`config.mk`:
```
export PLATFORM = asap7
export DESIGN_NAME = memory_data_arbiter_flat
export DESIGN_NICKNAME = d
export VERILOG_FILES = /design/src/rtl/memory_data_arbiter_pkg.sv /design/src/rtl/memory_data_arbiter_if.sv /design/src/rtl/memory_data_arbiter_rr_arbiter2.sv /design/src/rtl/memory_data_arbiter.sv /design/src/flat_wrapper.sv
export SDC_FILE = /design/constraint.sdc
export NUM_CORES = 1
export LEC_CHECK = 0
export BUFFER_PORTS_ARGS = -buffer_cell BUFx2_ASAP7_75t_R
export CORE_ASPECT_RATIO = 0.8
export CORE_MARGIN = 1
export CORE_UTILIZATION = 40
export CORNER = TC
export CTS_CLUSTER_DIAMETER = 30
export DETAILED_ROUTE_END_ITERATION = 8
export GPL_ROUTABILITY_DRIVEN = 0
export GPL_TIMING_DRIVEN = 1
export PLACE_DENSITY = 0.83
export RECOVER_POWER = 100
export SYNTH_ARGS = -nofsm -noshare
export SYNTH_HDL_FRONTEND = slang
export SYNTH_SLANG_ARGS = --single-unit
```
`constraint.sdc`:
```
# times in ps, capacitances in fF
create_clock -name clk -period 920 [get_ports clk]
set_clock_uncertainty 15 [all_clocks]
set_input_delay 138 -clock clk [delete_from_list [all_inputs] [get_ports clk]]
set_output_delay 138 -clock clk [all_outputs]
set_load 1 [all_outputs]
```
`src/rtl/memory_data_arbiter_pkg.sv`:
```
// Shared widths, state encoding and port-index constants for the data memory arbiter.
package memory_data_arbiter_pkg;

  localparam int MEM_ADDR      = 8;
  localparam int MEM_DATA_ADDR = MEM_ADDR;
  localparam int LEN_REG       = 32;
  localparam int LOCK_W        = 8;

  localparam logic PORT0 = 1'b0;
  localparam logic PORT1 = 1'b1;

  typedef enum logic [1:0] {
    ST_IDLE   = 2'd0,
    ST_LOCKED = 2'd1
  } arb_state_t;

  // The port that is not p; used to hand priority to the non-owner.
  function automatic logic other_port(input logic p);
    return (p == PORT0) ? PORT1 : PORT0;
  endfunction

endpackage

```
`src/rtl/memory_data_arbiter_if.sv`:
```
// Requester and memory-pin bundle. Handshake: an access completes in the cycle
// where rN_req && rN_gnt; the requester holds req/we/lock/addr/wdata stable until
// granted, and gnt never asserts without req. rN_rvalid is a one-cycle pulse one
// cycle after a granted read, with rN_rdata meaningful only while it is high.
interface memory_data_arbiter_if;
  import memory_data_arbiter_pkg::*;

  logic                r0_req;
  logic                r0_we;
  logic                r0_lock;
  logic [MEM_ADDR-1:0] r0_addr;
  logic [LEN_REG-1:0]  r0_wdata;
  logic                r0_gnt;
  logic                r0_rvalid;
  logic [LEN_REG-1:0]  r0_rdata;

  logic                r1_req;
  logic                r1_we;
  logic                r1_lock;
  logic [MEM_ADDR-1:0] r1_addr;
  logic [LEN_REG-1:0]  r1_wdata;
  logic                r1_gnt;
  logic                r1_rvalid;
  logic [LEN_REG-1:0]  r1_rdata;

  logic [MEM_ADDR-1:0] mem_A;
  logic                mem_W;
  logic [LEN_REG-1:0]  mem_D;
  logic [LEN_REG-1:0]  mem_Q;

  modport slave (
    input  r0_req, r0_we, r0_lock, r0_addr, r0_wdata,
    input  r1_req, r1_we, r1_lock, r1_addr, r1_wdata,
    input  mem_Q,
    output r0_gnt, r0_rvalid, r0_rdata,
    output r1_gnt, r1_rvalid, r1_rdata,
    output mem_A, mem_W, mem_D
  );

  modport master (
    output r0_req, r0_we, r0_lock, r0_addr, r0_wdata,
    output r1_req, r1_we, r1_lock, r1_addr, r1_wdata,
    output mem_Q,
    input  r0_gnt, r0_rvalid, r0_rdata,
    input  r1_gnt, r1_rvalid, r1_rdata,
    input  mem_A, mem_W, mem_D
  );

endinterface

```
`src/rtl/memory_data_arbiter_rr_arbiter2.sv`:
```
// Two-way round-robin grant with a per-port mask and a one-cycle priority override.
module rr_arbiter2
  import memory_data_arbiter_pkg::*;
(
  input  logic       clk,
  input  logic       rst,
  input  logic [1:0] req_i,
  input  logic [1:0] mask_i,
  input  logic       prio_force_i,
  input  logic       prio_port_i,
  output logic [1:0] gnt_o,
  output logic       win_o
);

  logic       ptr_q;
  logic       ptr_d;
  logic       prio;
  logic [1:0] eff_req;

  assign eff_req = req_i & mask_i;
  assign prio    = prio_force_i ? prio_port_i : ptr_q;

  // Single eligible requester wins outright; a tie goes to the priority port.
  always_comb begin
    gnt_o = eff_req;
    if (eff_req == 2'b11) gnt_o = (prio == PORT1) ? 2'b10 : 2'b01;
  end

  assign win_o = gnt_o[1];

  // After any grant the other port gets priority; a forced override sticks if unused.
  always_comb begin
    ptr_d = ptr_q;
    if (|gnt_o)            ptr_d = other_port(win_o);
    else if (prio_force_i) ptr_d = prio_port_i;
  end

  // Priority pointer register.
  always_ff @(posedge clk or posedge rst) begin
    if (rst) ptr_q <= PORT0;
    else     ptr_q <= ptr_d;
  end

endmodule

```
`src/rtl/memory_data_arbiter.sv`:
```
// Shares one single-port synchronous data memory between the CPU LSU (port 0)
// and the debug/DMA loader (port 1): round-robin arbitration, bounded atomic
// lock, and one-cycle read-return routing.
module memory_data_arbiter
  import memory_data_arbiter_pkg::*;
#(
  parameter int LOCK_MAX = 8
) (
  input  logic              clk,
  input  logic              rst,
  memory_data_arbiter_if.slave bus,
  output arb_state_t        dbg_state_o,
  output logic              dbg_owner_o,
  output logic [LOCK_W-1:0] dbg_lock_cnt_o
);

  localparam logic [LOCK_W-1:0] LOCK_LIMIT = LOCK_W'(LOCK_MAX);

  arb_state_t          state_q;
  logic                owner_q;
  logic [LOCK_W-1:0]   cnt_q;
  logic                rvalid_q;
  logic                rtag_q;
  logic [MEM_ADDR-1:0] mem_a_q;
  logic [LEN_REG-1:0]  mem_d_q;

  logic [1:0]          req;
  logic [1:0]          mask;
  logic [1:0]          gnt;
  logic                win;
  logic                any_gnt;
  logic                locked;
  logic                force_rel;
  logic                hold_lock;
  logic                win_we;
  logic                win_lock;
  logic [MEM_ADDR-1:0] win_addr;
  logic [LEN_REG-1:0]  win_wdata;
  logic                owner_req;
  logic                owner_lock;

  assign req       = {bus.r1_req, bus.r0_req};
  assign locked    = (state_q == ST_LOCKED);
  // Once the counter reaches the limit the cycle arbitrates as IDLE, non-owner first.
  assign force_rel = locked && (cnt_q >= LOCK_LIMIT);
  assign hold_lock = locked && !force_rel;

  // Eligible ports: none while in reset, only the owner while the lock holds.
  always_comb begin
    mask = 2'b11;
    if (rst)            mask = 2'b00;
    else if (hold_lock) mask = (owner_q == PORT1) ? 2'b10 : 2'b01;
  end

  rr_arbiter2 u_rr (
    .clk          (clk),
    .rst          (rst),
    .req_i        (req),
    .mask_i       (mask),
    .prio_force_i (force_rel),
    .prio_port_i  (other_port(owner_q)),
    .gnt_o        (gnt),
    .win_o        (win)
  );

  assign any_gnt    = |gnt;
  assign win_we     = win ? bus.r1_we    : bus.r0_we;
  assign win_lock   = win ? bus.r1_lock  : bus.r0_lock;
  assign win_addr   = win ? bus.r1_addr  : bus.r0_addr;
  assign win_wdata  = win ? bus.r1_wdata : bus.r0_wdata;
  assign owner_req  = owner_q ? bus.r1_req  : bus.r0_req;
  assign owner_lock = owner_q ? bus.r1_lock : bus.r0_lock;

  // Lock FSM: enter on a locked grant, count every locked cycle, release on
  // unlock, owner drop-out or limit reached.
  always_ff @(posedge clk or posedge rst) begin
    if (rst) begin
      state_q <= ST_IDLE;
      owner_q <= PORT0;
      cnt_q   <= '0;
    end else if (hold_lock) begin
      if (!owner_req || !owner_lock) begin
        state_q <= ST_IDLE;
        cnt_q   <= '0;
      end else begin
        cnt_q   <= cnt_q + 1'b1;
      end
    end else if (any_gnt && win_lock) begin
      state_q <= ST_LOCKED;
      owner_q <= win;
      cnt_q   <= LOCK_W'(1);
    end else begin
      state_q <= ST_IDLE;
      cnt_q   <= '0;
    end
  end

  // Read-return tag: one valid pulse per granted read, steered to the reader.
  always_ff @(posedge clk or posedge rst) begin
    if (rst) begin
      rvalid_q <= 1'b0;
      rtag_q   <= PORT0;
    end else begin
      rvalid_q <= any_gnt && !win_we;
      if (any_gnt && !win_we) rtag_q <= win;
    end
  end

  // Address/data hold registers so the memory pins stay quiet when nobody is granted.
  always_ff @(posedge clk or posedge rst) begin
    if (rst) begin
      mem_a_q <= '0;
      mem_d_q <= '0;
    end else if (any_gnt) begin
      mem_a_q <= win_addr;
      mem_d_q <= win_wdata;
    end
  end

  assign bus.mem_A     = any_gnt ? win_addr  : mem_a_q;
  assign bus.mem_D     = any_gnt ? win_wdata : mem_d_q;
  assign bus.mem_W     = any_gnt && win_we;

  assign bus.r0_gnt    = gnt[0];
  assign bus.r1_gnt    = gnt[1];
  assign bus.r0_rvalid = rvalid_q && (rtag_q == PORT0);
  assign bus.r1_rvalid = rvalid_q && (rtag_q == PORT1);
  assign bus.r0_rdata  = bus.mem_Q;
  assign bus.r1_rdata  = bus.mem_Q;

  assign dbg_state_o    = state_q;
  assign dbg_owner_o    = owner_q;
  assign dbg_lock_cnt_o = cnt_q;

endmodule
```
`src/flat_wrapper.sv`:
```
// flat-port wrapper written by rule: the top's interface ports become plain ports
module memory_data_arbiter_flat import memory_data_arbiter_pkg::*;
#(
  parameter int LOCK_MAX = 8
)
  (clk, rst, dbg_state_o, dbg_owner_o, dbg_lock_cnt_o, bus_r0_req, bus_r0_we, bus_r0_lock, bus_r0_addr, bus_r0_wdata, bus_r1_req, bus_r1_we, bus_r1_lock, bus_r1_addr, bus_r1_wdata, bus_mem_Q, bus_r0_gnt, bus_r0_rvalid, bus_r0_rdata, bus_r1_gnt, bus_r1_rvalid, bus_r1_rdata, bus_mem_A, bus_mem_W, bus_mem_D);
  memory_data_arbiter_if bus_i ();
  input  logic clk;
  input  logic rst;
  output arb_state_t dbg_state_o;
  output logic dbg_owner_o;
  output logic [LOCK_W-1:0] dbg_lock_cnt_o;
  input wire logic [$bits(bus_i.r0_req)-1:0] bus_r0_req;
  input wire logic [$bits(bus_i.r0_we)-1:0] bus_r0_we;
  input wire logic [$bits(bus_i.r0_lock)-1:0] bus_r0_lock;
  input wire logic [$bits(bus_i.r0_addr)-1:0] bus_r0_addr;
  input wire logic [$bits(bus_i.r0_wdata)-1:0] bus_r0_wdata;
  input wire logic [$bits(bus_i.r1_req)-1:0] bus_r1_req;
  input wire logic [$bits(bus_i.r1_we)-1:0] bus_r1_we;
  input wire logic [$bits(bus_i.r1_lock)-1:0] bus_r1_lock;
  input wire logic [$bits(bus_i.r1_addr)-1:0] bus_r1_addr;
  input wire logic [$bits(bus_i.r1_wdata)-1:0] bus_r1_wdata;
  input wire logic [$bits(bus_i.mem_Q)-1:0] bus_mem_Q;
  output wire logic [$bits(bus_i.r0_gnt)-1:0] bus_r0_gnt;
  output wire logic [$bits(bus_i.r0_rvalid)-1:0] bus_r0_rvalid;
  output wire logic [$bits(bus_i.r0_rdata)-1:0] bus_r0_rdata;
  output wire logic [$bits(bus_i.r1_gnt)-1:0] bus_r1_gnt;
  output wire logic [$bits(bus_i.r1_rvalid)-1:0] bus_r1_rvalid;
  output wire logic [$bits(bus_i.r1_rdata)-1:0] bus_r1_rdata;
  output wire logic [$bits(bus_i.mem_A)-1:0] bus_mem_A;
  output wire logic [$bits(bus_i.mem_W)-1:0] bus_mem_W;
  output wire logic [$bits(bus_i.mem_D)-1:0] bus_mem_D;
  assign bus_i.r0_req = bus_r0_req;
  assign bus_i.r0_we = bus_r0_we;
  assign bus_i.r0_lock = bus_r0_lock;
  assign bus_i.r0_addr = bus_r0_addr;
  assign bus_i.r0_wdata = bus_r0_wdata;
  assign bus_i.r1_req = bus_r1_req;
  assign bus_i.r1_we = bus_r1_we;
  assign bus_i.r1_lock = bus_r1_lock;
  assign bus_i.r1_addr = bus_r1_addr;
  assign bus_i.r1_wdata = bus_r1_wdata;
  assign bus_i.mem_Q = bus_mem_Q;
  assign bus_r0_gnt = bus_i.r0_gnt;
  assign bus_r0_rvalid = bus_i.r0_rvalid;
  assign bus_r0_rdata = bus_i.r0_rdata;
  assign bus_r1_gnt = bus_i.r1_gnt;
  assign bus_r1_rvalid = bus_i.r1_rvalid;
  assign bus_r1_rdata = bus_i.r1_rdata;
  assign bus_mem_A = bus_i.mem_A;
  assign bus_mem_W = bus_i.mem_W;
  assign bus_mem_D = bus_i.mem_D;
  memory_data_arbiter #(.LOCK_MAX(LOCK_MAX)) u_core (.clk(clk), .rst(rst), .bus(bus_i), .dbg_state_o(dbg_state_o), .dbg_owner_o(dbg_owner_o), .dbg_lock_cnt_o(dbg_lock_cnt_o));
endmodule
```
==> impl_results.md, run 1 <==
* Critical Path Source Type: input pin
* Vias in the first global route at 3160
* Max cap viols at 0
* Yosys reg bits at 49
* Final worst slack at 202 ps
* CP arrival at 565 ps
* YS warnings at 1
* Die area at 149 µm²
* Layout area overhead at 21.4%
* Fmax at 1390 MHz
* Hold depth at 1
* Vias at 3336
* Fin. Hold Viols at 0
* First-pass GRT wire length at 1490 µm
* CTS Buf Count at 5
* Core ar. at 101 µm²
* Top cell type's share of synthesized area at 44.5%
* Fill cells at 510
* WL/cell at 1.98 µm
* Post-synthesis cell count at 314
* Reg-to-Reg End: u_core.mem_d_q[30]$_DFF_PP0_
* Antenna Nets Post-Route at 0
* Share of layout cells above drive strength 1 at 38.9%
* Worst Tran Pin Value at 424 ps
* Async SR Flop Fraction at 100%
* Commonest non-fill, non-tap cells in the layout: BUFx2, INVx1, DFFASRHQNx1, TIEHIx1, AND3x1
* Largest family of logic cells by synthesized area: buffers and inverters
* Root buf cell: BUFx4
* Chip width at 13.4 µm
* Initial Util at 41.3%
* Worst-skew pair later-pin latency at 56 ps
* CTS Hold Bufs at 0
* CP max FO at 51
* Antenna cells at 0
* Failing checks: max-slew violations
* Worst rel slew slack at -32.6%
* Clk buf depth at 2
* Total gr overflow at 0
* CP Capture Type: primary output
* Worst Hold Endpoint: u_core.rtag_q$_DFFE_PP0P_
* Required time of the critical path at 767 ps
* Max H-tree Level at 2
* Simple-gate share of the synthesized area at 14.0%
* Post-synthesis compound-gate area fraction at 20.2%
* Post-cts sizing count at 0
* Setup Crit Path Kind: input pin to primary output
* Die Height at 11.1 µm
* Max-slew violations at 52
* I/O Buffers at 138
* DP Wirelength at 741 µm
* Vias/cell at 6.77
* CTS tree: done
* Status: complete, but fails checks
* Pwr dens at 3850 nW/µm²
* Worst R2R Path Depth at 5
* WL final at 977 µm
* CTS clk-pin slew, worst paths at 27 ps
* Final setup fails at 0
* Final Cycle Share at 78.0%
* Pin count of the biggest net entering global routing at 52
* Post-synthesis xor/xnor area fraction at 0.385%
* Synth cell types at 26
* Register area at 18.6 µm²
* Post-CTS Setup Bufs at 0
* VDD IR-drop max at 0.958 mV
* Hold_ws at 45.3 ps
* Setup tns final at 0 ps
* Multi-input gate area at 14.4 µm²
* Worst R2R Start: u_core.dbg_owner_o$_DFFE_PP0P_
* Setup Slack @ Placement at 289 ps
* Yosys top cell by area: DFFASRHQNx1
* Top cells by area, synth: DFFASRHQNx1, BUFx2, AO221x1
* Total track usage at 7.65%
* Remaining DRCs at 0
* Adder-Cell Fraction of Synth Area at 0%
* Hold Crit Start: u_core.rtag_q$_DFFE_PP0P_
* DRT Pass-1 Iters at 4
* Most used DFF post-synth: DFFASRHQNx1
* FF-to-FF setup slack at 561 ps
* Syn Area/Cell at 0.133 µm²
* Register area share after synthesis at 44.5%
* Leakage at 31.5 nW
* Cell row count at 33
* RSZ-0062 raised after global routing: no
* Clk sink count at 49
* DR iter-0 viols at 117
* Worst hold path class: flip-flop to flip-flop
* Fin crit period at 718 ps
* I/O pins at 240
* Most common cell after layout, fill and taps aside: BUFx2
* Syn Std Cell Area at 41.7 µm²
* Final net count at 547
==> cell type report <==
type                       count  area share (%)
sequential                    49            36.7
multi-input combinational    126            28.4
inverter                      50            4.32
tie                           54            4.66
clock buffer                   7            1.50
timing repair buffer         141            20.6
tap                           66            3.80
==> stage by stage <==
stage / cell area (µm²) / power (mW) / std cells / utilization, %
floorplan: 44.0 / 0.141 / 366 / -
global placement: 49.7 / 0.162 / 485 / 49.2
detailed placement: 49.9 / 0.164 / 486 / 49.4
CTS: 50.7 / 0.197 / 493 / 50.2
global route: 50.6 / 0.203 / 493 / 50.1
finish: 50.6 / 0.195 / 493 / 50.1
==> state kept, by name, summed over array words and instances, names as in the netlist <==
signal,cells
u_core.dbg_lock_cnt_o,4
u_core.dbg_owner_o,1
u_core.dbg_state_o,1
u_core.mem_a_q,8
u_core.mem_d_q,32
u_core.rtag_q,1
u_core.rvalid_q,1
u_core.u_rr.ptr_q,1
==> cells in the mapped netlist (all sizes together), types with 2 or more instances <==
library cell and count:
AND2 7, OR3 4, AO211 2, OA211 3, AO21 7, OA21 2, DFFASRHQN 49, AND4 2
NOR2 2, INV 50, AOI22 2, AOI21 2, BUF 87, AND3 44, OR2 3, NOR3 2
AO221 40
==> report_power, final <==
part	switching (mW)	internal (mW)	leakage [nW]
Combinational	0.0400	0.0403	22.4
Clock	0.0183	0.0146	0.904
Sequential	0.00743	0.0745	8.14
Total	0.0657	0.129	31.5
==> worst max path at each step <==
stage	slack, ps	startpoint	to
floorplan	325	rst	bus_mem_A[0]
global placement	272	rst	bus_mem_D[4]
detailed placement	289	rst	bus_mem_D[11]
CTS	290	rst	bus_mem_D[11]
global route	168	rst	bus_mem_D[20]
finish	202	rst	bus_mem_D[11]
==> logic make-up after synthesis <==
| group | after synthesis |
|---|---|
| AOI/OAI and AO/OA | 61 |
| xor gates and xnor gates | 1 |
| buffers and inverters | 137 |
| DFF | 49 |
| other | 2 |
| and+or+nand+nor | 64 |
==> layer usage <==
layer  global-route usage, %  vias to the layer above  share of wire [%]  wire, µm
M5                      2.73                       32                7.2        70
M4                      3.59                      136                 14       132
M2                      17.1                     1690                 36       355
M1                         -                     1179                  -         -
M6                     0.646                        0               0.72         7
M7                         0                        -                  0         0
M3                      14.0                      299                 42       411
==> critical path: stages <==
cell and delay (ps):
BUFx2 19, INVx1 173, AND2x2 58, OA211x2 88
AO221x1 56, BUFx2 23
Note: power is estimated with default switching activity, not from simulation.
==> run 2: changes to the inputs <==
Clock period 920 ps to 700 ps, I/O delays scaled along.
==> run 2 against run 1 <==
  * The flow now finishes without violations
  * Sequential power is 32% higher
  * Utilization grew 0.23 points
  * Non-clock buffer count up 1
  * Sequential share of layout area is 0.17 points lower
  * Combinational power up 31%
  * First-iteration DRC count fell by 5.1%
  * Cell count grew 0.41%
  * Flip-flop and latch count is the same
  * Design area up 0.46%
  * Total power increased by 36%
  * Global-route usage is 0.32 points higher
  * Die area unchanged
  * Largest cell class unchanged
  * Highest routed layer unchanged
==> impl_results.md, run 2 (synthesis gave the netlist of run 1 again) <==
* Status: completed
* Max H-tree Level at 2 (unchanged)
* CP max FO at 23 (-55%)
* Final net count at 548 (+0.18%)
* Post-CTS Setup Bufs at 0 (unchanged)
* CTS Buf Count at 5 (unchanged)
* Reg with most FFs: u_core.mem_d_q
* Vias in the first global route at 3241 (+2.6%)
* Most common cell after layout, fill and taps aside: BUFx2
* Root buf cell: BUFx4
* Remaining DRCs at 0 (unchanged)
* Fin util at 50.3% (+0.23 points)
* I/O Buffers at 138 (unchanged)
* Post-cts sizing count at 0 (unchanged)
* Die Height at 11.1 µm (unchanged)
* Pin count of the biggest net entering global routing at 51 (-1.9%)
* Setup Crit Path Kind: flip-flop to primary output
* FF-to-FF setup slack at 310 ps (-251 ps)
* Cell row count at 33 (unchanged)
* Final Cycle Share at 78.6%
* Max-slew violations at 0 (-100%)
* I/O pins at 240 (unchanged)
* Clock Power Share at 20.2% (+3.4 points)
* Worst Tran Pin Value at 247 ps (-177 ps)
* Antenna cells at 0 (unchanged)
* Total track usage at 7.98% (+0.32 points)
* Initial Util at 41.3% (unchanged)
* Post-Layout Inst Area at 50.9 µm² (+0.46%)
* Chip width at 13.4 µm (unchanged)
* Sw frac at 32.9% (-0.71 points)
* Hold depth at 1 (unchanged)
* Leakage at 31.7 nW (+0.80%)
* Layout area overhead at 22.0%
* Fin. Hold Viols at 0 (unchanged)
* Hold Crit Start: u_core.rtag_q$_DFFE_PP0P_
* CTS tree: done
* CTS clk-pin slew, worst paths at 27 ps (about the same)
* Critical Path Source Type: flip-flop
* Combinational share of power at 39.3% (-1.9 points)
* Reg-to-Reg End: u_core.dbg_lock_cnt_o[0]$_DFF_PP0_
* CP arrival at 430 ps (-135 ps)
* Wire length on M4 at 150 µm (+14%)
* Antenna Nets Post-Route at 0 (unchanged)
* VDD IR-drop max at 1.26 mV (+32%)
* CP Capture Type: primary output
* Post-placement cell count at 487 (+0.21%)
* Worst R2R Path Depth at 5 (unchanged)
* Worst hold path class: flip-flop to flip-flop
* Vias at 3381 (+1.3%)
* Worst-skew pair later-pin latency at 57 ps (about the same)
* Worst Hold Endpoint: u_core.rtag_q$_DFFE_PP0P_
* Clk sink count at 49 (unchanged)
* Largest register FFs at 32 (unchanged)
* Fmax at 1820 MHz
* Clk buf depth at 2 (unchanged)
* Wl on M2 at 355 µm (unchanged)
* DR iter-0 viols at 111 (-5.1%)
* Int Pwr at 179 µW (+38%)
* DP Wirelength at 772 µm (+4.1%)
* CTS Hold Bufs at 0 (unchanged)
* Vias/cell at 6.83 (+0.94%)
* M3 WL post-DR at 411 µm (unchanged)
* Die area at 149 µm² (unchanged)
* Total gr overflow at 0 (unchanged)
* WL/cell at 2.03 µm (+2.5%)
* Placed inst area at 50.0 µm² (+0.18%)
* Pwr dens at 5230 nW/µm² (+36%)
* Worst rel slew slack at 22.7% (+55 points)
* Final non-filler cell total at 495 (+0.41%)
* DRT Pass-1 Iters at 6 (+2)
* Final setup fails at 0 (unchanged)
* First-pass GRT wire length at 1550 µm (+3.9%)
* WL final at 1010 µm (+2.9%)
* Commonest non-fill, non-tap cells in the layout: BUFx2, INVx1, DFFASRHQNx1, TIEHIx1, AND3x1
* RSZ-0062 raised after global routing: no
* Max cap viols at 0 (unchanged)
* Reg power frac at 40.5% (-1.5 points)
* Switching pwr at 87.7 µW (+34%)
* Required time of the critical path at 580 ps (-187 ps)
* Setup tns final at 0 ps (unchanged)
* Fin crit period at 550 ps
* Total power at 266 µW (+36%)
* Core ar. at 101 µm² (unchanged)
* Worst R2R Start: u_core.dbg_owner_o$_DFFE_PP0P_
* Share of layout cells above drive strength 1 at 39.2% (+0.28 points)
[run 2: layout make-up]
class | count | area, µm²
Multi-Input combinational cell | 126 | 14.4
Tap cell | 66 | 1.92
Tie cell | 54 | 2.36
Clock buffer | 8 | 1.06
Inverter | 50 | 2.19
Timing Repair Buffer | 142 | 10.4
Sequential cell | 49 | 18.6
Fill cell | 528 | 50.2
[run 2: power by group through the flow]
stage                     clock network (mW)  registers (mW)  logic, mW
after floorplan                            0           0.107     0.0784
after global placement                     0           0.110      0.103
after detailed placement                   0           0.110      0.106
after CTS                             0.0550           0.108      0.106
after global routing                  0.0576           0.109      0.110
final                                 0.0539           0.108      0.105
[run 2: critical path, cell delays in order, from the launching register on]
cell and delay (ps):
DFFASRHQNx1 88, NOR3x1 38, AOI22x1 79, BUFx2 72, AND3x1 37, AO221x1 25
BUFx2 22
[run 2: routing by layer]
| layer | track usage [%] | vias to the layer above | share of wire [%] |
|---|---|---|---|
| M1 | - | 1182 | - |
| M2 | 17.4 | 1738 | 35 |
| M3 | 14.2 | 291 | 41 |
| M4 | 4.44 | 138 | 15 |
| M5 | 3.05 | 32 | 7.9 |
| M6 | 0.646 | 0 | 0.70 |
| M7 | 0 | - | 0 |
[run 2: worst max-delay path by stage]
| stage | slack [ps] | cells after the start | endpoint | startpoint |
|---|---|---|---|---|
| finish | 150 | 6 | bus_mem_A[2] | u_core.dbg_owner_o$_DFFE_PP0P_ |
| global route | 131 | 6 | bus_mem_D[1] | u_core.dbg_owner_o$_DFFE_PP0P_ |
| CTS | 168 | 6 | bus_mem_D[1] | u_core.dbg_owner_o$_DFFE_PP0P_ |
| detailed placement | 209 | 7 | bus_mem_D[1] | bus_r0_req |
| global placement | 214 | 7 | bus_mem_D[1] | bus_r0_req |
| floorplan | 171 | 5 | bus_mem_A[0] | rst |
[run 2: metrics by stage]
stage / worst slack (ps) / hold WS, ps
floorplan: 171 / 43.1
global placement: 214 / 46.2
detailed placement: 209 / 46.8
CTS: 168 / 45.8
global route: 131 / 48.2
finish: 150 / 45.0
==> run 3: changes to the inputs <==
Clock period 700 ps to 560 ps, I/O delays scaled along.
==> run 3 against run 2 <==
  * Clock-buffer cell count is the same
  * Design area is essentially flat
  * Cell count is the same
  * Highest routed layer unchanged
==> impl_results.md, run 3 (synthesis gave the netlist of run 1 again) <==
* Status: completed
* Chip width at 13.4 µm (unchanged)
* CTS Hold Bufs at 0 (unchanged)
* CP cell instances: INVx1 -> AOI211x1 -> AOI21x1 -> BUFx3 -> AO221x1 -> BUFx2
* Hold depth at 3 (+2)
* I/O Buffers at 138 (unchanged)
* Slowest-stage cell, CP: DFFASRHQNx1
* CP bufs+invs at 3 (+1)
* DP Wirelength at 784 µm (+1.5%)
* Cell row count at 33 (unchanged)
* Leakage at 31.8 nW (+0.32%)
* CTS clk-pin slew, worst paths at 27 ps (about the same)
* Int Pwr at 221 µW (+24%)
* Vias/cell at 6.85 (+0.35%)
* Antenna cells at 0 (unchanged)
* Clk sink count at 49 (unchanged)
* Initial Util at 41.3% (unchanged)
* Reg with most FFs: u_core.mem_d_q
* DR iter-0 viols at 89 (-20%)
* I/O pins at 240 (unchanged)
* Critical path's top delay family: compound AO/OA/AOI/OAI gates
* Most common cell after layout, fill and taps aside: BUFx2
* Fin. Hold Viols at 0 (unchanged)
* Required time of the critical path at 461 ps (-119 ps)
* WL final at 1040 µm (+3.2%)
* Share of layout cells above drive strength 1 at 39.2% (unchanged)
* Commonest non-fill, non-tap cells in the layout: BUFx2, INVx1, DFFASRHQNx1, TIEHIx1, AND3x1
* DRT Pass-1 Iters at 4 (-2)
* Combinational share of power at 39.8% (+0.5 points)
* Worst R2R Start: u_core.dbg_owner_o$_DFFE_PP0P_
* Final non-filler cell total at 495 (unchanged)
* Setup Crit Path Kind: flip-flop to primary output
* Fin crit period at 506 ps
* Clk buf depth at 2 (unchanged)
* Pwr dens at 6540 nW/µm² (+25%)
* Root buf cell: BUFx4
* Max stage delay on crit path at 83 ps (-5 ps)
* Post-placement cell count at 487 (unchanged)
* Worst R2R Path Depth at 5 (unchanged)
* Wire length on M4 at 139 µm (-7.3%)
* M3 WL post-DR at 435 µm (+5.8%)
* CP startpoint: u_core.dbg_state_o[0]$_DFFE_PP0P_
* Worst hold path class: input pin to flip-flop
* FF-to-FF setup slack at 200 ps (-110 ps)
* CTS Buf Count at 5 (unchanged)
* Die area at 149 µm² (unchanged)
* CTS tree: done
* Final setup fails at 0 (unchanged)
* Largest register FFs at 32 (unchanged)
* Total power at 333 µW (+25%)
* Reg-to-Reg End: u_core.dbg_lock_cnt_o[0]$_DFF_PP0_
* Vias in the first global route at 3296 (+1.7%)
* First-pass GRT wire length at 1590 µm (+3.0%)
* Worst-skew pair later-pin latency at 57 ps (about the same)
* Setup tns final at 0 ps (unchanged)
* Critical Path End: bus_mem_A[6]
* Hold_ws at 30.4 ps (-14.6 ps)
* Max-slew violations at 0 (unchanged)
* Core ar. at 101 µm² (unchanged)
* Final Cycle Share at 90.3%
* Reg power frac at 40.5% (about the same)
* CP max FO at 23 (unchanged)
* Switching pwr at 112 µW (+27%)
* Max cap viols at 0 (unchanged)
* Remaining DRCs at 0 (unchanged)
* Max H-tree Level at 2 (unchanged)
* Pin count of the biggest net entering global routing at 51 (unchanged)
* Fmax at 1980 MHz
* Fin util at 50.4% (about the same)
* Total track usage at 8.29% (+0.31 points)
* WL/cell at 2.09 µm (+3.2%)
* Total gr overflow at 0 (unchanged)
* Worst rel slew slack at 31.0% (+8.4 points)
* RSZ-0062 raised after global routing: no
* Antenna Nets Post-Route at 0 (unchanged)
* Sw frac at 33.5% (+0.58 points)
* CP arrival at 407 ps (-24 ps)
* Worst Tran Pin Value at 221 ps (-26.8 ps)
* Post-CTS Setup Bufs at 0 (unchanged)
* Critical Path Source Type: flip-flop
* Critical path depth at 6 (unchanged)
* Final net count at 548 (unchanged)
* Die Height at 11.1 µm (unchanged)
* VDD IR-drop max at 1.54 mV (+22%)
* Vias at 3393 (+0.35%)
* Clock Power Share at 19.7% (-0.5 points)
* Wl on M2 at 369 µm (+3.9%)
* CP Capture Type: primary output
* Layout area overhead at 22.0% (about the same)
* Post-cts sizing count at 0 (unchanged)
## run 3: cell count changes in the layout (fill, tap and decap cells not counted)
cell and delta:
BUFx10 +1, BUFx2 -1, BUFx3 +1, BUFx6f +1
BUFx8 -2
## run 3: worst min-delay path by stage
stage,to,from,slack [ps]
2_1_floorplan,u_core.rtag_q$_DFFE_PP0P_,u_core.rtag_q$_DFFE_PP0P_,43
3_5_place_dp,u_core.rtag_q$_DFFE_PP0P_,u_core.rtag_q$_DFFE_PP0P_,46
3_3_place_gp,u_core.rtag_q$_DFFE_PP0P_,u_core.rtag_q$_DFFE_PP0P_,46
4_1_cts,u_core.rtag_q$_DFFE_PP0P_,bus_r0_we,29
6_report,u_core.rtag_q$_DFFE_PP0P_,bus_r0_we,30
5_1_grt,u_core.rtag_q$_DFFE_PP0P_,bus_r0_we,29
## run 3: area by class of cell
cell class,count,area (µm²)
Fill cell,533,50.2
Sequential cell,49,18.6
Multi-Input combinational cell,126,14.4
Timing Repair Buffer,142,10.4
Tie cell,54,2.36
Inverter,50,2.19
Tap cell,66,1.92
Clock buffer,8,0.991
## run 3: worst reg2reg max path, stage by stage, from the launching register on
cell and delay, ps:
DFFASRHQNx1 88, NOR3x1 40, AOI22x1 75, BUFx6f 54
AND4x1 48, AO211x2 26
## run 3: power groups by stage
stage / combinational (mW) / sequential, mW / clock [mW]
final: 0.132 / 0.135 / 0.0656
after detailed placement: 0.133 / 0.138 / 0
after floorplan: 0.0980 / 0.134 / 0
after global routing: 0.140 / 0.137 / 0.0694
after global placement: 0.131 / 0.137 / 0
after CTS: 0.133 / 0.135 / 0.0665
## run 3: metrics by stage
stage | area [µm²] | setup slack, ps
floorplan | 44.0 | 73.3
global placement | 50.0 | 136
detailed placement | 50.0 | 130
CTS | 50.9 | 63.6
global route | 50.9 | 32.9
finish | 50.9 | 54.5
## run 3: per-layer routing
metal | up-vias | GRT usage [%] | share of wire (%)
M3 | 291 | 14.9 | 42
M2 | 1750 | 18.1 | 36
M6 | 0 | 0.646 | 0.68
M5 | 32 | 3.62 | 8.2
M1 | 1182 | - | -
M4 | 138 | 4.07 | 13
M7 | - | 0 | 0
